[src/rtl/wb_stage_pkg.sv]
// Shared pipeline definitions for the writeback stage.
// Holds the thread-count constants, the thread-control opcodes
// and the writeback FSM state type.
package wb_stage_pkg;

    localparam int unsigned NUM_TRD  = 8;
    localparam int unsigned TRD_W    = 3;
    localparam int unsigned BOOT_TRD = 0;

    typedef enum logic [1:0] {
        TC_NONE  = 2'b00,
        TC_SPAWN = 2'b01,
        TC_KILL  = 2'b10,
        TC_HALT  = 2'b11
    } trd_ctrl_t;

    typedef enum logic {
        RUN       = 1'b0,
        MISS_WAIT = 1'b1
    } wb_state_t;

endpackage

[src/rtl/wb_stage_trd_table.sv]
// Thread-activity table plus the spawn-pulse registers.
// Ports:
//   clk, rst_n    clock, synchronous active-low reset
//   op            thread-control opcode (TC_NONE when nothing qualifies)
//   obj           target thread for spawn/kill
//   self          issuing thread, used by halt
//   pc            start PC for a spawned thread
//   trd_active    activity mask, BOOT_TRD set out of reset
//   trd_start     one-cycle pulse after a successful spawn
//   trd_start_id  spawned thread id, held until the next spawn
//   trd_start_pc  spawned thread PC, held until the next spawn
module wb_stage_trd_table
    import wb_stage_pkg::*;
(
    input  logic               clk,
    input  logic               rst_n,
    input  trd_ctrl_t          op,
    input  logic [TRD_W-1:0]   obj,
    input  logic [TRD_W-1:0]   self,
    input  logic [31:0]        pc,
    output logic [NUM_TRD-1:0] trd_active,
    output logic               trd_start,
    output logic [TRD_W-1:0]   trd_start_id,
    output logic [31:0]        trd_start_pc
);

    localparam logic [TRD_W-1:0] BOOT_ID = TRD_W'(BOOT_TRD);

    // Mask update and spawn pulse; the boot thread can never be cleared.
    always_ff @(posedge clk) begin
        if (!rst_n) begin
            trd_active   <= NUM_TRD'(1) << BOOT_TRD;
            trd_start    <= 1'b0;
            trd_start_id <= '0;
            trd_start_pc <= '0;
        end else begin
            trd_start <= 1'b0;
            case (op)
                TC_SPAWN: begin
                    if (!trd_active[obj]) begin
                        trd_active[obj] <= 1'b1;
                        trd_start       <= 1'b1;
                        trd_start_id    <= obj;
                        trd_start_pc    <= pc;
                    end
                end
                TC_KILL: begin
                    if (obj != BOOT_ID) trd_active[obj] <= 1'b0;
                end
                TC_HALT: begin
                    if (self != BOOT_ID) trd_active[self] <= 1'b0;
                end
                default: ;
            endcase
        end
    end

endmodule

[src/rtl/wb_stage.sv]
// Writeback stage: selects ALU result or load data, drives the
// register-file write port, stalls on data-cache load misses and
// forwards thread-control ops to the thread-activity table.
// Ports:
//   *_wb inputs   registered bundle from the memory stage
//   d_rd_data, d_miss, d_rdy   data-cache return path
//   rf_wr_*       register-file write port (combinational)
//   stall_wb      upstream freeze (combinational)
//   trd_active, trd_start*     thread table outputs
//   retire_cnt    retired-instruction counter
module wb_stage
    import wb_stage_pkg::*;
(
    input  logic               clk,
    input  logic               rst_n,
    input  logic [31:0]        ins_wb,
    input  logic [31:0]        pc_wb,
    input  logic [31:0]        exe_data_wb,
    input  logic [TRD_W-1:0]   trd_wb,
    input  logic [4:0]         reg_wr_wb,
    input  logic               wr_en_wb,
    input  logic               wb_sel_wb,
    input  logic [1:0]         trd_ctrl_wb,
    input  logic [TRD_W-1:0]   obj_trd_wb,
    input  logic [31:0]        d_rd_data,
    input  logic               d_miss,
    input  logic               d_rdy,
    output logic               rf_wr_en,
    output logic [TRD_W-1:0]   rf_wr_trd,
    output logic [4:0]         rf_wr_addr,
    output logic [31:0]        rf_wr_data,
    output logic               stall_wb,
    output logic [NUM_TRD-1:0] trd_active,
    output logic               trd_start,
    output logic [TRD_W-1:0]   trd_start_id,
    output logic [31:0]        trd_start_pc,
    output logic [31:0]        retire_cnt
);

    wb_state_t        state, state_nxt;
    logic [TRD_W-1:0] hold_trd;
    logic [4:0]       hold_addr;
    logic             hold_en;
    logic             capture;
    logic             retire;
    trd_ctrl_t        tc_op;
    logic             valid;

    // PC travels with the instruction for debug visibility only.
    logic unused_pc;
    assign unused_pc = ^pc_wb;

    assign valid = (ins_wb != 32'd0);

    // State, miss hold registers and retire counter.
    always_ff @(posedge clk) begin
        if (!rst_n) begin
            state      <= RUN;
            hold_trd   <= '0;
            hold_addr  <= '0;
            hold_en    <= 1'b0;
            retire_cnt <= '0;
        end else begin
            state <= state_nxt;
            if (capture) begin
                hold_trd  <= trd_wb;
                hold_addr <= reg_wr_wb;
                hold_en   <= wr_en_wb;
            end
            if (retire) retire_cnt <= retire_cnt + 32'd1;
        end
    end

    // Next state, write-port mux, stall and thread-control qualification.
    always_comb begin
        state_nxt  = state;
        rf_wr_en   = 1'b0;
        rf_wr_trd  = trd_wb;
        rf_wr_addr = reg_wr_wb;
        rf_wr_data = wb_sel_wb ? d_rd_data : exe_data_wb;
        stall_wb   = 1'b0;
        capture    = 1'b0;
        retire     = 1'b0;
        tc_op      = TC_NONE;
        case (state)
            RUN: begin
                if (valid && wb_sel_wb && d_miss) begin
                    capture   = 1'b1;
                    stall_wb  = 1'b1;
                    state_nxt = MISS_WAIT;
                end else begin
                    rf_wr_en = valid && wr_en_wb && (reg_wr_wb != 5'd0);
                    retire   = valid;
                    if (valid && !wb_sel_wb) tc_op = trd_ctrl_t'(trd_ctrl_wb);
                end
            end
            MISS_WAIT: begin
                // Upstream inputs belong to the next instruction; use held fields.
                stall_wb   = 1'b1;
                rf_wr_trd  = hold_trd;
                rf_wr_addr = hold_addr;
                rf_wr_data = d_rd_data;
                if (d_rdy) begin
                    rf_wr_en  = hold_en && (hold_addr != 5'd0);
                    retire    = 1'b1;
                    state_nxt = RUN;
                end
            end
            default: state_nxt = RUN;
        endcase
        if (!rst_n) begin
            rf_wr_en = 1'b0;
            stall_wb = 1'b0;
        end
    end

    wb_stage_trd_table u_trd_table (
        .clk          (clk),
        .rst_n        (rst_n),
        .op           (tc_op),
        .obj          (obj_trd_wb),
        .self         (trd_wb),
        .pc           (exe_data_wb),
        .trd_active   (trd_active),
        .trd_start    (trd_start),
        .trd_start_id (trd_start_id),
        .trd_start_pc (trd_start_pc)
    );

endmodule
[config.mk]
export PLATFORM = ihp-sg13g2
export DESIGN_NAME = wb_stage
export DESIGN_NICKNAME = d
export VERILOG_FILES = /design/src/rtl/wb_stage_pkg.sv /design/src/rtl/wb_stage_trd_table.sv /design/src/rtl/wb_stage.sv
export SDC_FILE = /design/constraint.sdc
export NUM_CORES = 1
export LEC_CHECK = 0
export BUFFER_PORTS_ARGS = -buffer_cell sg13g2_buf_2
export CORE_MARGIN = 20
export CORE_UTILIZATION = 38
export DETAILED_ROUTE_END_ITERATION = 8
export PLACE_DENSITY = 0.77
export SLEW_MARGIN = 5
export SYNTH_ARGS = -nofsm -noshare
export SYNTH_HDL_FRONTEND = slang
export SYNTH_SLANG_ARGS = --single-unit
[constraint.sdc]
create_clock -name clk -period 2.1 [get_ports clk]
set_input_delay 0.21 -clock clk [delete_from_list [all_inputs] [get_ports clk]]
set_output_delay 0.21 -clock clk [all_outputs]
set_load 0.05 [all_outputs]
==> qor.txt, run 1 <==
Initial antenna violation count: 0
Total gr overflow: 0
Most common cell after layout, fill and taps aside: buf_2
Worst path max stage delay: 0.26 ns
H-tree levels: 4
WP buf/inv: 4
Worst Setup End Kind: output pin
CTS tree: done
Worst-skew pair later-pin latency: 0.30 ns
Vias post-DR: 4,628
CP Data Arrival Time: 1.65 ns
Area of the multi-input gates: 4420 um2
FF/Latch Area: 4210 um2
Final non-filler cell total: 891
Gate power share: 11.9%
Crit-path cells: nor2_1 > buf_2 > buf_1 > buf_1 > mux2_1 > buf_2
Area growth, synth to finish: 35.6%
Leakage Power: 761 nW
Final setup violating endpoints: 0
Post-synthesis register bit count: 86
Filler Cells Inserted: 1,344
Tcrit/Tclk final: 88.4%
CTS clock-pin slew for the worst setup and hold paths: 0.03 ns
Worst-margin pin slew: 0.361 ns
Final min period: 1.86 ns
Port-buffer cells: 232
Top delay family on crit path: buffers and inverters
DR pass1 iterations: 4
Clk buf depth: 2
CP Class: flop to output pin
First-pass GRT wire length: 33.8 mm
Core Area: 23,600 um2
Internal: 3.62 mW
Fmax: 539 MHz
Max Cap Violations: 0
WL final: 22.5 mm
Chip height: 196 um
Seq pwr share: 50.6%
Critical Path Fanout Max: 8
Resized Gates After CTS: 0
Number of DRC markers in iteration 0: 232
Chip width: 196 um
WP data required: 1.89 ns
CTS Sinks: 86
Power Total: 4.50 mW
Most frequent cells in the layout: buf_2 (236), dfrbpq_1 (86), tiehi (86)
Routed Antenna Nets: 0
Switch share: 19.6%
Total Nets Final: 1,030
Die Footprint: 38,500 um2
Failing checks: max-fanout violations
Status: complete, but fails checks
Startpoint Class: flop
Root Buffer: buf_8
NetSw: 881 uW
Post-Synthesis Cells: 541
Routed len/inst: 25.2 um
Cell Pwr Density: 357 nW/um2
CTS Buf Count: 17
Gr usage total: 7.66%
Clk network pwr share: 37.5%
Slowest cell on crit path: buf_1
Post-CTS setup buffers: 0
RSZ-0062 raised after global routing: no
Worst hold path type: input port to flop
Post-Place Cells: 864
Syn Area/Cell: 17.2 um2
Mapped Area: 9290 um2
Fraction of layout cells with a size suffix above 1: 32.7%
Slew Limit Fails: 0
Worst IR Drop VDD: 0.00937 V
Pin count of the biggest net entering global routing: 17
Netlist cell types: 35
Num rows: 40
Dpl hpwl: 18.8 mm
Initial Utilization: 39.4%
Max-fanout violation count: 1
Final RePlAce weighted congestion: 0.620
Worst slew margin: 85.6%
Diode count: 0
Final Hold Viols: 0
DRC violations left: 0
Sequential-to-total area share from yosys stat: 45.4%
Hold_buf cts: 0
Vias in the first global route: 4,834
Top Ports: 265
TAP cells: 0
YS warnings: 1
Via density: 5.19
TNS Setup: 0 ns
Clock skew: 0.00440 ns
## worst reg2reg max path, stage by stage (launching register included)
cell and delay [ns]:
dfrbpq_1 0.22, mux2_1 0.13, a221oi_1 0.14, o21ai_1 0.15
nor3_2 0.28, buf_2 0.20, buf_1 0.17, nand2b_1 0.11
a21oi_1 0.07
## routing by layer
layer | global-route usage, % | up-vias | routed length (um)
Metal4 | 0 | 0 | 157
Metal5 | 0 | - | 0
Metal1 | - | 2562 | -
Metal3 | 12.8 | 36 | 10600
Metal2 | 18.4 | 2030 | 11800
## power groups by stage
stage | clock (mW) | combinational [mW] | sequential [mW]
after detailed placement | 0 | 0.533 | 2.30
after global placement | 0 | 0.530 | 2.29
final | 1.69 | 0.535 | 2.28
after CTS | 1.73 | 0.534 | 2.28
after floorplan | 0 | 0.313 | 2.33
after global routing | 1.79 | 0.571 | 2.28
## cells by family after synthesis
kind of cell / count (synthesis) / share of synthesized area, %
xor+xnor: 10 / 1.56
other cells: 1 / 0.0781
compound gates: 107 / 11.9
buf+inv: 55 / 6.95
mux: 48 / 9.38
flops: 86 / 45.4
simple gates: 234 / 24.8
## final timing paths
path	depth (start not counted)	start	slack, ns	end
worst min-delay path	3	exe_data_wb[17]	0.09	u_trd_table.trd_start_pc[17]
worst max-delay path	6	state	0.24	rf_wr_data[31]
worst min register to register	2	u_trd_table.trd_start_pc[1]	0.30	u_trd_table.trd_start_pc[1]
worst max register to register	8	u_trd_table.trd_active[4]	0.50	u_trd_table.trd_start_pc[4]
## area by class of cell
cell class                 instances  area share [%]
multi-input combinational        399            35.1
sequential                        86            33.5
timing repair buffer             279            19.5
clock buffer                      17            5.95
tie                               86            4.96
inverter                          14           0.605
clock inverter                    10           0.432
## synthesized netlist by cell type, drive strengths merged
| master | instances | area share (%) |
|---|---|---|
| nand2b | 42 | 4.1 |
| mux2 | 48 | 9.4 |
| nor4 | 11 | 2.2 |
| nand4 | 18 | 2.1 |
| nand3b | 1 | 0.14 |
| or4 | 2 | 0.31 |
| nor3 | 8 | 0.86 |
| and4 | 8 | 1.3 |
| and3 | 3 | 0.41 |
| inv | 14 | 0.82 |
| and2 | 19 | 1.9 |
| o21ai | 28 | 2.7 |
| buf | 41 | 6.1 |
| or3 | 19 | 2.6 |
| nor2 | 20 | 1.6 |
| nor2b | 2 | 0.20 |
| xnor2 | 7 | 1.1 |
| or2 | 1 | 0.098 |
| nand2 | 57 | 4.8 |
| dfrbpq | 86 | 45 |
| tiehi | 1 | 0.078 |
| a21oi | 71 | 7.9 |
| xor2 | 3 | 0.47 |
| a21o | 5 | 0.72 |
| nand3 | 23 | 2.2 |
| a221oi | 3 | 0.47 |
## through the flow
stage / hold WS (ns) / area [um2] / worst slack, ns / util (%)
finish: 0.0861 / 12600 / 0.244 / 53.4
detailed placement: 0.295 / 11800 / 0.349 / 50.0
CTS: 0.0625 / 12600 / 0.190 / 53.4
global route: 0.0643 / 12600 / 0.0844 / 53.4
floorplan: 0.283 / 9900 / 0.650 / -
global placement: 0.292 / 11800 / 0.370 / 50.0
## registers in the layout, summed over array words and instances, names as in the netlist, 3 cells and up
| signal | flops |
|---|---|
| retire_cnt | 32 |
| u_trd_table.trd_start_pc | 32 |
| u_trd_table.trd_active | 8 |
| hold_addr | 5 |
| hold_trd | 3 |
| u_trd_table.trd_start_id | 3 |
(Power assumes the default switching activity.)
==> inputs of run 2 (changes only) <==
ABC_AREA = 1   (was unset)
CORE_ASPECT_RATIO = 1.5   (was unset)
PLACE_DENSITY = 0.78   (was 0.77)
==> qor.txt, run 2 <==
Post-Synthesis Cells: 593
Core Area: 22,500 um2
Final Hold Viols: 0
Top delay family on crit path: buffers and inverters
Fraction of the mapped netlist area in simple logic gates: 21.6%
Most frequent cells in the layout: buf_2 (236), inv_1 (100), dfrbpq_1 (86), tiehi (86), a21oi_1 (65)
Commonest cells in the netlist: inv_1 (90), dfrbpq_1 (86), a21oi_1 (65)
Clock skew: 0.00862 ns
Critical Path Fanout Max: 8
Mapped Area: 8790 um2
Most common cell after layout, fill and taps aside: buf_2
RSZ-0062 raised after global routing: no
Dpl hpwl: 18.4 mm
Via density: 4.97
Fraction of layout cells with a size suffix above 1: 33.3%
Final setup violating endpoints: 0
Num rows: 48
Syn Area/Cell: 14.8 um2
Status: complete, but fails checks
Routed Antenna Nets: 0
Number of DRC markers in iteration 0: 197
Die Footprint: 37,100 um2
Total Nets Final: 1,083
WP data required: 1.89 ns
CP Class: flop to output pin
Top Ports: 265
CTS clock-pin slew for the worst setup and hold paths: 0.03 ns
Routed len/inst: 22.9 um
Worst slew margin: 84.8%
Final RePlAce weighted congestion: 0.630
Filler Cells Inserted: 1,308
Worst IR Drop VDD: 0.00422 V
Area post-placement: 11,500 um2
XOR/XNOR share of the synthesized area: 0%
Crit-path cells: nor2_2 > buf_1 > buf_1 > mux2_1 > buf_2
Max Cap Violations: 0
Failing checks: max-fanout violations
Worst hold path type: input port to flop
Max-fanout violation count: 1
Core Util, Final: 54.8%
Vias post-DR: 4,688
Mux cell area share after synthesis: 6.61%
Worst path max stage delay: 0.26 ns
Worst-skew pair later-pin latency: 0.30 ns
Tcrit/Tclk final: 81.1%
Root Buffer: buf_8
Pin count of the biggest net entering global routing: 17
First-pass GRT wire length: 32.3 mm
Diode count: 0
Hold_buf cts: 0
Initial Utilization: 39.1%
Worst Setup End Kind: output pin
Initial antenna violation count: 0
Slowest cell on crit path: buf_1
Clk buf depth: 2
Largest family of logic cells by synthesized area: simple AND/OR/NAND/NOR gates
Total gr overflow: 0
Chip height: 226 um
Worst Min Path Start: exe_data_wb[17]
Final instance area: 12,300 um2
Area contributors post-synth: dfrbpq_1 (48%), a21oi_1 (6.7%), mux2_1 (6.6%)
CP Data Arrival Time: 1.49 ns
YS warnings: 1
Post-synthesis register bit count: 86
TAP cells: 0
Gr usage total: 7.72%
Netlist cell types: 30
Vias in the first global route: 4,566
Top flop regs: retire_cnt (32), u_trd_table.trd_start_pc (32), u_trd_table.trd_active (8)
Final min period: 1.70 ns
CTS tree: done
Resized Gates After CTS: 0
DRC violations left: 0
Sequential-to-total area share from yosys stat: 48.0%
Compound-Gate Fraction of Synth Area: 13.7%
Most numerous cell in the Yosys netlist: inv_1
Port-buffer cells: 232
H-tree levels: 4
Share of the synthesized area in the top cell type: 48.0%
WL final: 21.6 mm
WP buf/inv: 3
Synth Flop Type: dfrbpq_1
TNS Setup: 0 ns
CTS Sinks: 86
Post-CTS setup buffers: 0
Cell Pwr Density: 372 nW/um2
Power Total: 4.57 mW
Area growth, synth to finish: 40.1%
R2R Path Start: state
Slew Limit Fails: 0
Leakage Power: 703 nW
Chip width: 164 um
Most common cell on crit path: buf_1
Largest area contributor in the netlist: dfrbpq_1
CTS Buf Count: 17
Startpoint Class: flop
Worst Setup SP: state
DR pass1 iterations: 4
Hold Slack: 0.133 ns
Worst-margin pin slew: 0.381 ns
Fmax: 587 MHz
[run 2: cell count changes in the layout (fill, tap and decap cells not counted), moves of 19 or more]
cell and change:
o21ai_1 +36, nand2b_1 -38, nor2_2 +20, inv_1 +76
or3_1 -19, nor3_1 +26
[run 2: logic make-up (layout without fill, tap and decap cells)]
kind of cell	after synthesis	count (layout)
simple gates	209	209
flops	86	86
mux	32	32
buf+inv	133	399
compound gates	132	132
other cells	1	86
[run 2: worst reg2reg max path: stages, from the launching register on]
cell,delay (ns)
dfrbpq_1,0.18
nor2_2,0.17
inv_2,0.07
nor3_1,0.18
nand3_1,0.38
buf_8,0.19
buf_1,0.11
o21ai_1,0.11
a21oi_1,0.06
[run 2: metal layers]
| layer | wire (um) | share of wire (%) | track usage [%] |
|---|---|---|---|
| Metal2 | 10800 | 50 | 18.4 |
| Metal3 | 10500 | 48 | 13.0 |
| Metal4 | 340 | 1.6 | 0 |
| Metal5 | 10 | 0.046 | 0 |
[run 2: area by class of cell]
| class | count | area [um2] | share of cell area (%) |
|---|---|---|---|
| tie | 86 | 624 | 5.07 |
| clock buffer | 17 | 749 | 6.09 |
| timing repair buffer | 268 | 2390 | 19.4 |
| multi-input combinational | 373 | 3680 | 29.9 |
| inverter | 104 | 595 | 4.83 |
| sequential | 86 | 4210 | 34.2 |
| clock inverter | 10 | 54.4 | 0.442 |
[run 2: final timing paths]
path / endpoint / slack (ns) / depth (start not counted)
setup / recovery: rf_wr_data[26] / 0.40 / 5
hold reg to reg: u_trd_table.trd_start_pc[27] / 0.28 / 2
setup reg to reg: u_trd_table.trd_start_pc[15] / 0.53 / 8
hold / removal: u_trd_table.trd_start_pc[17] / 0.13 / 3
[run 2: power breakdown]
part	switching [mW]	total, mW	internal, mW
sequential	0.0188	2.30	2.28
clock	0.527	1.68	1.15
combinational	0.388	0.591	0.203
total	0.933	4.57	3.64
[run 2: through the flow]
| step | setup WS, ns | std cells |
|---|---|---|
| detailed placement | 0.283 | 917 |
| global placement | 0.302 | 917 |
| floorplan | 0.610 | 678 |
| global route | 0.293 | 944 |
| finish | 0.398 | 944 |
| CTS | 0.374 | 944 |
